File: config.mk
export PLATFORM = ihp-sg13g2
export DESIGN_NAME = modport_bridge
export DESIGN_NICKNAME = d
export VERILOG_FILES = /design/src/rtl/modport_bridge.sv
export SDC_FILE = /design/constraint.sdc
export NUM_CORES = 1
export LEC_CHECK = 0
export BUFFER_PORTS_ARGS = -buffer_cell sg13g2_buf_2
export CAP_MARGIN = 20
export CORE_MARGIN = 25
export CORE_UTILIZATION = 31
export CTS_CLUSTER_DIAMETER = 150
export CTS_CLUSTER_SIZE = 8
export DETAILED_ROUTE_END_ITERATION = 10
export GPL_ROUTABILITY_DRIVEN = 0
export GPL_TIMING_DRIVEN = 1
export PLACE_DENSITY = 0.56
export SYNTH_ARGS = -nofsm -noshare
export SYNTH_HDL_FRONTEND = slang
export SYNTH_SLANG_ARGS = --single-unit
File: constraint.sdc
create_clock -name clk -period 2.5 [get_ports clk]
set_input_delay 0.25 -clock clk [delete_from_list [all_inputs] [get_ports clk]]
set_output_delay 0.25 -clock clk [all_outputs]
set_load 0.01 [all_outputs]
File: src/rtl/modport_bridge.sv
// MAC RX stream to AFU AXI-S bridge with a packet-aware FIFO and overflow drop.
// Define MODPORT_BRIDGE_ERR_DROP_EN to discard packets flagged by s_tuser.
module modport_bridge #(
  parameter int DATA_W = 64,
  parameter int DEPTH  = 16,
  parameter int CNT_W  = 16
) (
  input  logic                clk,
  input  logic                rst,
  input  logic                s_tvalid,
  input  logic [DATA_W-1:0]   s_tdata,
  input  logic [DATA_W/8-1:0] s_tkeep,
  input  logic                s_tlast,
  input  logic                s_tuser,
  output logic                m_tvalid,
  input  logic                m_tready,
  output logic [DATA_W-1:0]   m_tdata,
  output logic [DATA_W/8-1:0] m_tkeep,
  output logic                m_tlast,
  output logic                m_tuser,
  output logic [CNT_W-1:0]    drop_cnt,
  output logic                drop_pulse
);

  localparam int KW = DATA_W / 8;
  localparam int AW = $clog2(DEPTH);
  localparam int EW = DATA_W + KW + 2;

  typedef logic [AW:0] ptr_t;
  typedef enum logic {ACCEPT, DROP} state_t;

  localparam ptr_t             DEPTH_P = ptr_t'(DEPTH);
  localparam ptr_t             PTR_ONE = ptr_t'(1);
  localparam logic [CNT_W-1:0] CNT_ONE = CNT_W'(1);

  logic [EW-1:0] mem [DEPTH];
  ptr_t          wr_ptr;
  ptr_t          commit_ptr;
  ptr_t          rd_ptr;
  state_t        state;

  logic full;
  logic avail;
  logic acc;
  logic wr_en;
  logic ovf;
  logic err;
  logic rd_en;
  logic user_in;

  // full uses the registered rd_ptr: a same-cycle read frees nothing
  assign full  = (wr_ptr - rd_ptr) == DEPTH_P;
  assign avail = rd_ptr != commit_ptr;
  assign acc   = (state == ACCEPT) && s_tvalid;
  assign wr_en = acc && !full;
  assign ovf   = acc && full;
  assign rd_en = avail && m_tready;

`ifdef MODPORT_BRIDGE_ERR_DROP_EN
  assign err     = wr_en && s_tlast && s_tuser;
  assign user_in = 1'b0;
`else
  assign err     = 1'b0;
  assign user_in = s_tuser;
`endif

  always_ff @(posedge clk) begin
    if (wr_en) begin
      mem[wr_ptr[AW-1:0]] <= {s_tdata, s_tkeep, s_tlast, user_in};
    end
  end

  always_ff @(posedge clk) begin
    if (rst) begin
      wr_ptr     <= '0;
      commit_ptr <= '0;
      rd_ptr     <= '0;
      state      <= ACCEPT;
      drop_cnt   <= '0;
      drop_pulse <= 1'b0;
    end else begin
      drop_pulse <= 1'b0;
      if (rd_en) begin
        rd_ptr <= rd_ptr + PTR_ONE;
      end
      unique case (state)
        ACCEPT: begin
          if (ovf || err) begin
            wr_ptr     <= commit_ptr;
            drop_pulse <= 1'b1;
            if (drop_cnt != '1) begin
              drop_cnt <= drop_cnt + CNT_ONE;
            end
            if (ovf && !s_tlast) begin
              state <= DROP;
            end
          end else if (wr_en) begin
            wr_ptr <= wr_ptr + PTR_ONE;
            if (s_tlast) begin
              commit_ptr <= wr_ptr + PTR_ONE;
            end
          end
        end
        DROP: begin
          if (s_tvalid && s_tlast) begin
            state <= ACCEPT;
          end
        end
        default: state <= ACCEPT;
      endcase
    end
  end

  assign m_tvalid = avail;
  assign {m_tdata, m_tkeep, m_tlast, m_tuser} = mem[rd_ptr[AW-1:0]];

endmodule

; Word level (Yosys, flattened, before mapping)
; Memories as Yosys holds them, arrays and structs flattened. A register that Yosys moved wholly into a read port is not among the register bits.
; Index checks and enable logic that the tools add are counted.
[word_totals]
ff_bits = 33
memories = 1
output_inout_bits = 92
ram_bits = 1184
[memory_table]
columns = memory, words, width, rd, rd_ports_with_merged_regs, wr, line_no
row1 = mem, 16, 74, 1, 1, 1, 36  ; logic [EW-1:0] mem [DEPTH];
[op_classes]
eq_ne = 3
n_mux = 11
add_sub_neg = 4
n_bitwise = 2
n_reduce_logical = 13
[ops]
columns = op, count
row1 = "adder 16 x 1 -> 16 bit, second input constant", 1
row2 = "inequality test 16 bit, second input constant", 1
row3 = "adder 5 x 1 -> 5 bit, second input constant", 2
row4 = two-way mux 5 bit, 2
row5 = two-way mux 4 bit, 2
row6 = logical AND 1 bit, 6
row7 = two-way mux 1 bit, 6
row8 = "== test 5 bit, second input constant", 1
row9 = inequality test 5 bit, 1
row10 = subtractor 5 bit, 1
row11 = AND reduction 4 bit, 1
row12 = AND reduction 3 bit, 1
row13 = zero test 1 bit, 2
row14 = NOT 1 bit, 2
row15 = one-hot mux 1 bit (2 select lines), 1
row16 = AND reduction 2 bit, 1
row17 = nonzero test 2 bit, 1
row18 = OR reduction 2 bit, 1

; Longest topological paths before layout
; Gate-level depths: netlist (run 1).
[depth]
ltp_word = 7
ltp_mapped = 12
mapped_depth_nobuf = 5

; Least setup slack after synthesis (run 1)
; No wires, ideal clock.
[synth_path]
kind = reg-to-reg
start = register wr_ptr[1]
end = memory mem[5][23] (netlist name)
arrival_time_ns = 1.408
stages_incl_launch_ff = 13
path_buffers = 7
slack_ns = 0.969
path_cell_list = dfrbpq_1 buf_16 xor2_1 nor2_2 buf_8 and2_2 buf_8 buf_16 nor4_2 buf_8 buf_16 buf_16 mux2_1
[synth_via]
elab_chain_cells = 6
[synth_lines]
columns = element, line_no
row1 = from (decl), 37  ; ptr_t wr_ptr;
row2 = from (signal assigned), 89  ; wr_ptr <= commit_ptr;
row3 = from (signal assigned), 98  ; wr_ptr <= wr_ptr + PTR_ONE;
row4 = subtractor 5 bit, 52  ; assign full = (wr_ptr - rd_ptr) == DEPTH_P;
row5 = == test 5 bit, 52
row6 = zero test 1 bit, 55  ; assign wr_en = acc && !full;
row7 = logical AND 1 bit, 55
row8 = two-way mux 1 bit, 68  ; if (wr_en) begin
row9 = two-way mux 1 bit (not written as such), 69  ; mem[wr_ptr[AW-1:0]] <= {s_tdata, s_tkeep, s_tlast, user_in};
row10 = to (decl), 36
; Several ways; a longest one is shown, not always the timed one.

==> summary.log, run 1 <==
[die] area of the placeable core 331000 um2
[logic_synthesis] most area-consuming cells after synthesis dfrbpq_1 (58%), mux2_1 (21%), mux4_1 (14%)
[detailed_routing] DRC violation total after the first TritonRoute iteration 1131
[critical_path] beginning of the worst register-to-register path rd_ptr[0]$_SDFFE_PP0P_
[logic_synthesis] proportion of netlist area held by the largest area contributor 58.0%
[timing] shortest clock period the worst path allows after layout 2.28 ns
[critical_path] worst reg2reg path endpoint mem[8][8]$_DFFE_PP_
[global_route] aggregate global-route resource usage 6.44%
[global_route] vias in the first global route 35143
[die] chip height 627 um
[global_route] maximum number of pins on one net before global-route repair 17
[timing] period utilization 91.2%
[logic_synthesis] cell type with the highest aggregate area in the netlist dfrbpq_1
[timing] final hold violations 0
[logic_synthesis] top-count cell post-synth dfrbpq_1
[detailed_routing] routed via count 30697
[logic_synthesis] Warnings, synthesis 1
[power_and_ir_drop] worst vdd ir 6.58 mV
[clocking] total number of clock tree sinks 1221
[critical_path] critical path launch point type flip-flop
[final_layout] final non-filler cell area 123000 um2
[global_route] gr ovfl total 0
[logic_synthesis] commonest register cell after synthesis dfrbpq_1
[clocking] maximum clock insertion buffer count 4
[final_layout] share of cells above drive strength 1 10.9%
[die] number of tap cells added at floorplan 0
[logic_synthesis] synthesized instance count 3405
[logic_synthesis] sequential area share after synthesis 58.0%
[timing] count of pins over their slew limit 0
[clocking] H-tree depth 5
[clocking] clock transition at the registers of the reported paths 0.02 ns
[place] Cell Count Post-Placement 4934
[timing] worst-case hold slack 0.0819 ns
[place] dpl hpwl 149000 um
[detailed_routing] total DRC errors in the routed layout 0
[detailed_routing] antenna violation net count after detailed routing 0
[timing] maximum clock frequency 438 MHz
[critical_path] capturing instance or port of the critical path m_tdata[54]
[outcome] run status finished, violations left
[logic_synthesis] number of distinct standard cells referenced by the synthesized netlist 36
[final_layout] final net count 5279
[clocking] CTS tree done
[timing] Max-slew headroom 73.9%
[critical_path] data required time at the worst endpoint 2.25 ns
[logic_synthesis] cell area after synthesis 103000 um2
[final_layout] multi-input gate area in the final layout 37600 um2
[timing] total negative slack 0 ns
[critical_path] Crit Path Class reg -> out
[timing] unrepaired setup endpoints after global routing false
[global_route] number of antenna violations at the first check in global routing 2
[final_layout] final instance count without filler cells 5209
[timing] total of endpoints with negative setup slack in the final report 0
[place] placed instance area 113000 um2
[die] Die Footprint 393000 um2
[place] number of I/O port buffers 169
[detailed_routing] WL/cell 38.4 um
[power_and_ir_drop] leak pwr 13900 nW
[logic_synthesis] synthesized area per cell 30.3 um2
[power_and_ir_drop] power density normalized to cell area 434 nW/um2
[final_layout] Area Growth Syn to Fin 19.7%
[logic_synthesis] number of register bits inferred by synthesis 1221
[die] # rows 152
[critical_path] slack of the worst reg-to-reg path 0.31 ns
[die] effective utilization at floorplan 31.2%
[critical_path] arrival time of the worst setup path 2.03 ns
[clocking] number of buffers created by CTS 203
[critical_path] Worst R2R Path Depth 8
[outcome] violations in the final reports max-fanout violations
[timing] number of max-fanout violations in the final report 1
[detailed_routing] ratio of routed vias to standard cells 5.89
[logic_synthesis] top cells by instance count after synthesis dfrbpq_1 (1221), mux2_1 (1187), mux4_1 (370)
[final_layout] # fillers 19519
[critical_path] endpoint type of the worst setup path output pin
[detailed_routing] Routed WL 200000 um
[clocking] root buffer cell buf_16
[die] overall die width 627 um
[critical_path] Max FO, Critical Path 8
[hold_path] Hold Path Class in -> reg
[timing] slew at the pin closest to its max-slew limit 0.655 ns
[detailed_routing] number of iterations in the first detailed-routing pass 4
[die] num ports 170
[global_route] wire length of the first global-routing pass 291000 um
[final_layout] area taken by flip-flops and latches 59800 um2
[clocking] insertion delay to the later sink of the worst-skew pair 0.44 ns
[final_layout] antenna diode count 0
[clocking] buffers inserted during post-CTS setup optimization 0
[run] max-cap check violation count 0
[timing] Worst Clk Skew 0.0122 ns
[metrics by stage]
stage	util (%)	power, W	setup slack, ns
6_report	37.3	0.0536	0.219
5_1_grt	37.3	0.0552	0.00267
4_1_cts	37.3	0.0540	0.00182
3_5_place_dp	34.1	0.0354	0.251
3_3_place_gp	34.1	0.0354	0.253
2_1_floorplan	-	0.0336	0.969
[cell type report]
type / count / share of cell area (%)
multi-input cells: 1755 / 30.5
flip-flops and latches: 1221 / 48.5
clock inverters: 3 / 0.0162
inverters: 8 / 0.0353
tie cells: 1221 / 7.18
clock buffers: 210 / 7.72
repair buffers: 791 / 6.10
[logic make-up (layout without fill, tap and decap cells)]
group,after synthesis,count (layout),share of synthesized area [%]
buffers and inverters,428,1012,5.45
other,1,1221,0.00704
flip-flops,1221,1221,58.0
multiplexers,1557,1557,34.6
AND/OR/NAND/NOR,131,131,1.26
AO/OA/AOI/OAI,49,49,0.440
XOR/XNOR,18,18,0.253
[worst min path at each step]
stage                                     endpoint                      from  slack [ns]  cells after the start
after floorplan                   state$_SDFF_PP0_          state$_SDFF_PP0_        0.27                      2
after global placement    drop_cnt[5]$_SDFFE_PP0P_  drop_cnt[5]$_SDFFE_PP0P_        0.29                      2
after detailed placement  drop_cnt[3]$_SDFFE_PP0P_  drop_cnt[3]$_SDFFE_PP0P_        0.30                      2
after CTS                     mem[4][14]$_DFFE_PP_                s_tdata[4]      0.0006                      2
after global routing          mem[0][14]$_DFFE_PP_                s_tdata[4]        0.01                      2
final                         mem[4][14]$_DFFE_PP_                s_tdata[4]        0.08                      2
[metal layers]
metal / GRT usage, % / vias to the layer above / routed length [um]
Metal1: - / 16374 / -
Metal2: 14.3 / 14198 / 101000
Metal3: 11.7 / 121 / 97900
Metal4: 0 / 4 / 609
Metal5: 0 / - / 10
[cell usage in the layout (no fill, tap or decap), drive strengths merged]
master,netlist,layout
and2,7,7
xor2,9,9
nand2,18,18
xnor2,9,9
nor3,16,16
a21o,1,1
nor2,25,25
nand3,14,14
dfrbpq,1221,1221
a21oi,30,30
a22oi,3,3
and4,3,3
nand3b,1,1
nand4,12,12
mux2,1187,1187
tiehi,1,1221
nand2b,3,3
mux4,370,370
or4,1,1
and3,3,3
or3,5,5
nor4,10,10
o21ai,15,15
buf,420,939
nor2b,9,9
dlygate4sd3,0,62
inv,8,11
or2,4,4
[report_power, final]
group          switching, W  internal [W]
Combinational       0.00212       0.00294
Clock               0.00624        0.0122
Sequential         0.000785        0.0293
Total               0.00915        0.0445
[flip-flops by register name, indices dropped and copies added (netlist names), named ones only]
register / cells
drop_pulse: 1
drop_cnt: 16
state: 1
wr_ptr: 5
rd_ptr: 5
commit_ptr: 5
mem: 1184
[timing repair]
| action | in CTS | in global routing |
|---|---|---|
| hold endpoints to repair | 166 | 0 |
| setup endpoints to repair | 7 | 16 |
| hold buffers | 62 | 0 |
| gates resized for setup | 2 | 11 |
| gates cloned | 0 | 0 |
[critical path, stage by stage (launching register included)]
cell and delay (ns):
dfrbpq_1 0.32, buf_8 0.17, buf_4 0.14, buf_2 0.17, buf_4 0.21, mux4_1 0.28, mux4_1 0.21, buf_2 0.10
No activity file was read; power rests on OpenSTA's default activity.
==> run 2, diff against run 1 <==
- CORE_MARGIN: 25 -> not set
==> run 2 against run 1 <==
  * The run still ends with max-fanout violations unresolved
  * Wire length shrank 1.4%
  * Utilization grew 0.062 points
  * Die area shrank 4.7%
  * Cell count shrank 0.17%
  * Critical path type unchanged
  * Largest power group unchanged
==> summary.log, run 2 (synthesized netlist as in run 1, its figures left out) <==
[critical_path] arrival time of the worst setup path 1.97 ns
[global_route] vias in the first global route 34912
[clocking] H-tree depth 5
[power_and_ir_drop] worst vdd ir 6.17 mV
[place] Cell Count Post-Placement 4914
[final_layout] final instance count without filler cells 5200
[global_route] gr ovfl total 0
[detailed_routing] number of iterations in the first detailed-routing pass 5
[place] dpl hpwl 144000 um
[power_and_ir_drop] portion of total power attributed to sequential cells 56.1%
[timing] total negative slack 0 ns
[detailed_routing] DRC violation total after the first TritonRoute iteration 1070
[hold_path] Hold Path Class in -> reg
[clocking] insertion delay to the later sink of the worst-skew pair 0.45 ns
[die] number of tap cells added at floorplan 0
[timing] final setup margin 0.280 ns
[timing] Worst Clk Skew 0.0249 ns
[power_and_ir_drop] switching power summed over all nets 0.00906 W
[die] num ports 170
[clocking] clock transition at the registers of the reported paths 0.02 ns
[die] Die Footprint 374000 um2
[die] area of the placeable core 331000 um2
[timing] slew at the pin closest to its max-slew limit 0.751 ns
[critical_path] Max FO, Critical Path 7
[timing] shortest clock period the worst path allows after layout 2.22 ns
[critical_path] data required time at the worst endpoint 2.25 ns
[timing] period utilization 88.8%
[final_layout] final non-filler cell area 124000 um2
[clocking] root buffer cell buf_16
[final_layout] final net count 5270
[final_layout] most frequent cells in the layout tiehi (1221), dfrbpq_1 (1219), mux2_1 (1187)
[detailed_routing] antenna violation net count after detailed routing 0
[place] pre-CTS setup slack 0.0292 ns
[power_and_ir_drop] overall power of the completed layout 0.0536 W
[timing] count of pins over their slew limit 0
[power_and_ir_drop] Net Sw Frac 16.9%
[die] # rows 152
[die] chip height 612 um
[place] number of I/O port buffers 169
[global_route] number of antenna violations at the first check in global routing 3
[power_and_ir_drop] Int Pwr 0.0445 W
[die] effective utilization at floorplan 31.2%
[power_and_ir_drop] power density normalized to cell area 433 nW/um2
[outcome] violations in the final reports max-fanout violations
[timing] Max-slew headroom 70.1%
[final_layout] most common library cell in the layout ignoring fill and taps tiehi
[final_layout] share of cells above drive strength 1 11.0%
[detailed_routing] ratio of routed vias to standard cells 5.86
[clocking] total number of clock tree sinks 1221
[detailed_routing] total DRC errors in the routed layout 0
[outcome] run status finished, violations left
[power_and_ir_drop] share of total power in combinational logic 9.5%
[power_and_ir_drop] clock network power share 34.5%
[timing] maximum clock frequency 450 MHz
[clocking] number of buffers created by CTS 203
[timing] unrepaired setup endpoints after global routing false
[run] max-cap check violation count 0
[detailed_routing] routed via count 30453
[timing] total of endpoints with negative setup slack in the final report 0
[critical_path] critical path launch point type flip-flop
[final_layout] Area Growth Syn to Fin 19.9%
[detailed_routing] Routed WL 197000 um
[clocking] CTS tree done
[critical_path] endpoint type of the worst setup path output pin
[critical_path] Crit Path Class reg -> out
[global_route] wire length of the first global-routing pass 288000 um
[timing] number of max-fanout violations in the final report 1
[global_route] aggregate global-route resource usage 6.74%
[timing] final hold violations 0
[global_route] maximum number of pins on one net before global-route repair 17
[detailed_routing] WL/cell 37.9 um
[power_and_ir_drop] leak pwr 13900 nW
[clocking] maximum clock insertion buffer count 4
[critical_path] slack of the worst reg-to-reg path 0.35 ns
[final_layout] max reg flops 1184
[place] placed instance area 113000 um2
[die] overall die width 612 um
## run 2: cell type report
cell class              instances  area [um2]
inverters                       8        43.5
fillers                     19551      207000
diodes                          1        5.44
multi-input cells            1755       37600
repair buffers                782        7700
clock buffers                 212        9570
tie cells                    1221        8860
flip-flops and latches       1221       59800
## run 2: routing by layer
layer   GRT usage (%)  routed length [um]  vias up
Metal3           12.3               96900      121
Metal5              0                  42        -
Metal2           14.8               99400    13952
Metal4         0.0251                 740        6
Metal1              -                   -    16374
## run 2: path summary, 6_finish.rpt
kind / startpoint / to / depth (start not counted)
worst min register to register: state$_SDFF_PP0_ / state$_SDFF_PP0_ / 2
worst min-delay path: s_tdata[12] / mem[1][22]$_DFFE_PP_ / 2
worst max register to register: rd_ptr[1]$_SDFFE_PP0P_ / mem[9][64]$_DFFE_PP_ / 8
worst max-delay path: flip-flop / m_tdata[7] / 5
## run 2: metrics by stage
step | util (%) | hold WS, ns
after floorplan | - | 0.269
after global placement | 34.1 | 0.296
after detailed placement | 34.1 | 0.302
after CTS | 37.3 | 0.00684
after global routing | 37.4 | 0.00705
final | 37.4 | 0.0930
## run 2: timing repair
action	4_1_cts	5_1_grt
setup buffers	0	4
gates cloned	0	0
pin swaps	0	0
hold endpoints to repair	170	0
gates resized for setup	2	1
hold buffers	69	0
setup endpoints to repair	22	25
## run 2: critical path: stages (launching register included)
cell and delay (ns):
dfrbpq_2 0.30, buf_1 0.23, buf_1 0.33, mux4_1 0.35
mux4_1 0.23, buf_2 0.10
## run 2: power by group through the flow
stage	registers, W	logic (W)	clock network [W]
after CTS	0.0301	0.00522	0.0187
after detailed placement	0.0303	0.00510	0
after global routing	0.0302	0.00560	0.0194
after floorplan	0.0299	0.00366	0
final	0.0301	0.00507	0.0185
after global placement	0.0302	0.00509	0
==> run 3, diff against run 2 <==
--- a/config.mk
+++ b/config.mk
@@ -12,5 +12,4 @@
 export CTS_CLUSTER_SIZE = 8
 export DETAILED_ROUTE_END_ITERATION = 10
-export GPL_ROUTABILITY_DRIVEN = 0
 export GPL_TIMING_DRIVEN = 1
 export PLACE_DENSITY = 0.56
==> constraint.sdc (replaced) <==
create_clock -name clk -period 2.5 [get_ports clk]
set_input_delay 0.25 -clock clk [delete_from_list [all_inputs] [get_ports clk]]
set_output_delay 0.25 -clock clk [all_outputs]
set_load 0.1 [all_outputs]
==> run 3 against run 2 <==
  * The run still ends with max-fanout violations unresolved
  * Fmax decreased by 2.3%
  * Wire length shrank 0.19%
  * Clock skew decreased by 0.0025 ns
  * Count of clock-buffer cells in the layout down 2
  * Via count increased by 0.89%
  * Cell count grew 0.29%
  * Utilization rose by 0.65 points
  * Register-to-register slack worse by 0.12 ns
  * Sequential share of layout area down 0.83 points
  * Worst setup slack got worse by 0.053 ns
  * Worst hold slack improved by 0.0010 ns
  * Clock power barely moved
  * Critical endpoint is now mem[8][8]$_DFFE_PP_
  * Highest routed layer unchanged
==> summary.log, run 3 (synthesized netlist as in run 1, its figures left out) <==
[timing] number of max-fanout violations in the final report 1
[clocking] maximum clock insertion buffer count 4
[die] chip height 612 um
[die] Die Footprint 374000 um2
[detailed_routing] Routed WL 197000 um
[critical_path] data required time at the worst endpoint 2.81 ns
[place] number of I/O port buffers 169
[global_route] gr ovfl total 0
[final_layout] antenna diode count 0
[clocking] CTS tree done
[timing] period utilization 90.9%
[final_layout] final instance count without filler cells 5215
[die] # rows 152
[power_and_ir_drop] worst vdd ir 6.45 mV
[critical_path] Crit Path Class reg -> reg
[detailed_routing] total DRC errors in the routed layout 0
[critical_path] peak per-stage delay on the critical path 0.67 ns
[final_layout] max reg flops 1184
[detailed_routing] number of iterations in the first detailed-routing pass 4
[critical_path] worst reg2reg path endpoint mem[8][8]$_DFFE_PP_
[final_layout] most common library cell in the layout ignoring fill and taps tiehi
[final_layout] Area Growth Syn to Fin 22.0%
[die] number of tap cells added at floorplan 0
[final_layout] multi-input gate area in the final layout 37600 um2
[detailed_routing] routed via count 30723
[detailed_routing] total Metal3 wirelength after detailed routing 95700 um
[run] max-cap check violation count 0
[outcome] run status finished, violations left
[timing] total of endpoints with negative setup slack in the final report 0
[clocking] H-tree depth 5
[clocking] number of buffers created by CTS 203
[power_and_ir_drop] power density normalized to cell area 448 nW/um2
[critical_path] slack of the worst reg-to-reg path 0.23 ns
[timing] slew at the pin closest to its max-slew limit 0.991 ns
[die] overall die width 612 um
[critical_path] cell-by-cell listing of the critical path xor2_1, nor2_2, nand2_2, buf_1, nand3_1, buf_8, buf_1, mux2_1
[global_route] number of antenna violations at the first check in global routing 4
[timing] shortest clock period the worst path allows after layout 2.27 ns
[timing] total negative slack 0 ns
[timing] Max-slew headroom 60.5%
[critical_path] endpoint type of the worst setup path flip-flop
[final_layout] area taken by flip-flops and latches 59800 um2
[critical_path] cell mode on critical path buf_1
[clocking] total number of clock tree sinks 1221
[critical_path] beginning of the critical path rd_ptr[0]$_SDFFE_PP0P_
[global_route] aggregate global-route resource usage 6.74%
[final_layout] # fillers 19381
[global_route] maximum number of pins on one net before global-route repair 17
[clocking] root buffer cell buf_16
[clocking] insertion delay to the later sink of the worst-skew pair 0.44 ns
[detailed_routing] DRC violation total after the first TritonRoute iteration 1048
[critical_path] Slowest cell on crit path nand3_1
[power_and_ir_drop] leak pwr 13800 nW
[detailed_routing] antenna violation net count after detailed routing 0
[timing] count of pins over their slew limit 0
[global_route] wire length of the first global-routing pass 289000 um
[final_layout] share of cells above drive strength 1 10.9%
[outcome] violations in the final reports max-fanout violations
[place] routability-driven placement congestion ratio 0.465
[timing] Worst Clk Skew 0.0225 ns
[die] num ports 170
[place] Cell Count Post-Placement 4936
[detailed_routing] highest routed metal layer Metal5
[hold_path] Hold Path Class in -> reg
[timing] unrepaired setup endpoints after global routing false
[critical_path] critical path launch point type flip-flop
[global_route] vias in the first global route 35314
[die] area of the placeable core 331000 um2
[die] effective utilization at floorplan 31.2%
[clocking] clock transition at the registers of the reported paths 0.03 ns
[critical_path] beginning of the worst register-to-register path rd_ptr[0]$_SDFFE_PP0P_
[final_layout] final net count 5285
[critical_path] Max FO, Critical Path 8
[detailed_routing] WL/cell 37.7 um
[detailed_routing] Metal4 wire length 1130 um
[critical_path] capturing instance or port of the critical path mem[8][8]$_DFFE_PP_
[detailed_routing] ratio of routed vias to standard cells 5.89
[detailed_routing] Metal2 Wirelength 99800 um
[timing] maximum clock frequency 440 MHz
[critical_path] arrival time of the worst setup path 2.58 ns
[critical_path] Worst R2R Path Depth 8
[timing] final hold violations 0
[final_layout] most frequent cells in the layout tiehi (1221), dfrbpq_1 (1220), mux2_1 (1187)
[place] dpl hpwl 145000 um
[run 3: cell count changes in the layout (fill, tap and decap cells not counted)]
cell	change
dfrbpq_2	-1
buf_8	-5
buf_2	-50
buf_1	+18
buf_16	+60
antennanp	-1
dfrbpq_1	+1
inv_4	+1
dlygate4sd3_1	-3
inv_1	+2
buf_4	-7
[run 3: worst min-delay path by stage]
| stage | slack [ns] | end | startpoint | cells after the start |
|---|---|---|---|---|
| 2_1_floorplan | 0.27 | state$_SDFF_PP0_ | state$_SDFF_PP0_ | 2 |
| 3_3_place_gp | 0.29 | drop_cnt[5]$_SDFFE_PP0P_ | drop_cnt[5]$_SDFFE_PP0P_ | 2 |
| 3_5_place_dp | 0.31 | state$_SDFF_PP0_ | state$_SDFF_PP0_ | 2 |
| 4_1_cts | 0.007 | mem[5][13]$_DFFE_PP_ | s_tdata[3] | 2 |
| 5_1_grt | 0.03 | mem[5][13]$_DFFE_PP_ | s_tdata[3] | 2 |
| 6_report | 0.09 | mem[4][22]$_DFFE_PP_ | s_tdata[12] | 2 |
[run 3: cell type report]
type,instances,share of cell area [%]
Clock inverter,3,0.0173
Tie cell,1221,7.04
Clock buffer,210,7.57
Multi-Input combinational cell,1755,29.9
Inverter,8,0.0346
Sequential cell,1221,47.6
Timing Repair Buffer,797,7.85
[run 3: power breakdown]
part	switching, W	internal (W)	total [W]
logic	0.00377	0.00411	0.00788
clock network	0.00621	0.0122	0.0184
registers	0.000773	0.0293	0.0301
total	0.0108	0.0456	0.0564
[run 3: metrics by stage]
| stage | setup slack, ns | total power, W | utilization, % | hold slack, ns | area, um2 |
|---|---|---|---|---|---|
| after floorplan | 0.824 | 0.0351 | - | 0.269 | 112000 |
| after global placement | 0.148 | 0.0381 | 34.8 | 0.294 | 115000 |
| after detailed placement | 0.180 | 0.0382 | 34.8 | 0.305 | 115000 |
| after CTS | 0.00407 | 0.0568 | 38.0 | 0.00678 | 126000 |
| after global routing | 0.00228 | 0.0581 | 38.0 | 0.0252 | 126000 |
| final | 0.227 | 0.0564 | 38.0 | 0.0940 | 126000 |
[run 3: timing repair]
item                                   CTS  global route
setup endpoints to repair                9            16
resized for setup                        7            11
hold buffers                            65             1
endpoints found under the hold margin  177             1
setup buffers                            0             0
[run 3: worst max-delay path: cells and delay by family (launching register included)]
family	cells	cell delay [ns]
simple gates	3	0.88
buf+inv	3	0.62
flops	1	0.26
xor+xnor	1	0.21
mux	1	0.18
[run 3: metal layers]
metal | global-route usage, % | up-vias
Metal5 | 0 | -
Metal4 | 0.0142 | 4
Metal3 | 12.1 | 129
Metal2 | 15.0 | 14189
Metal1 | - | 16401
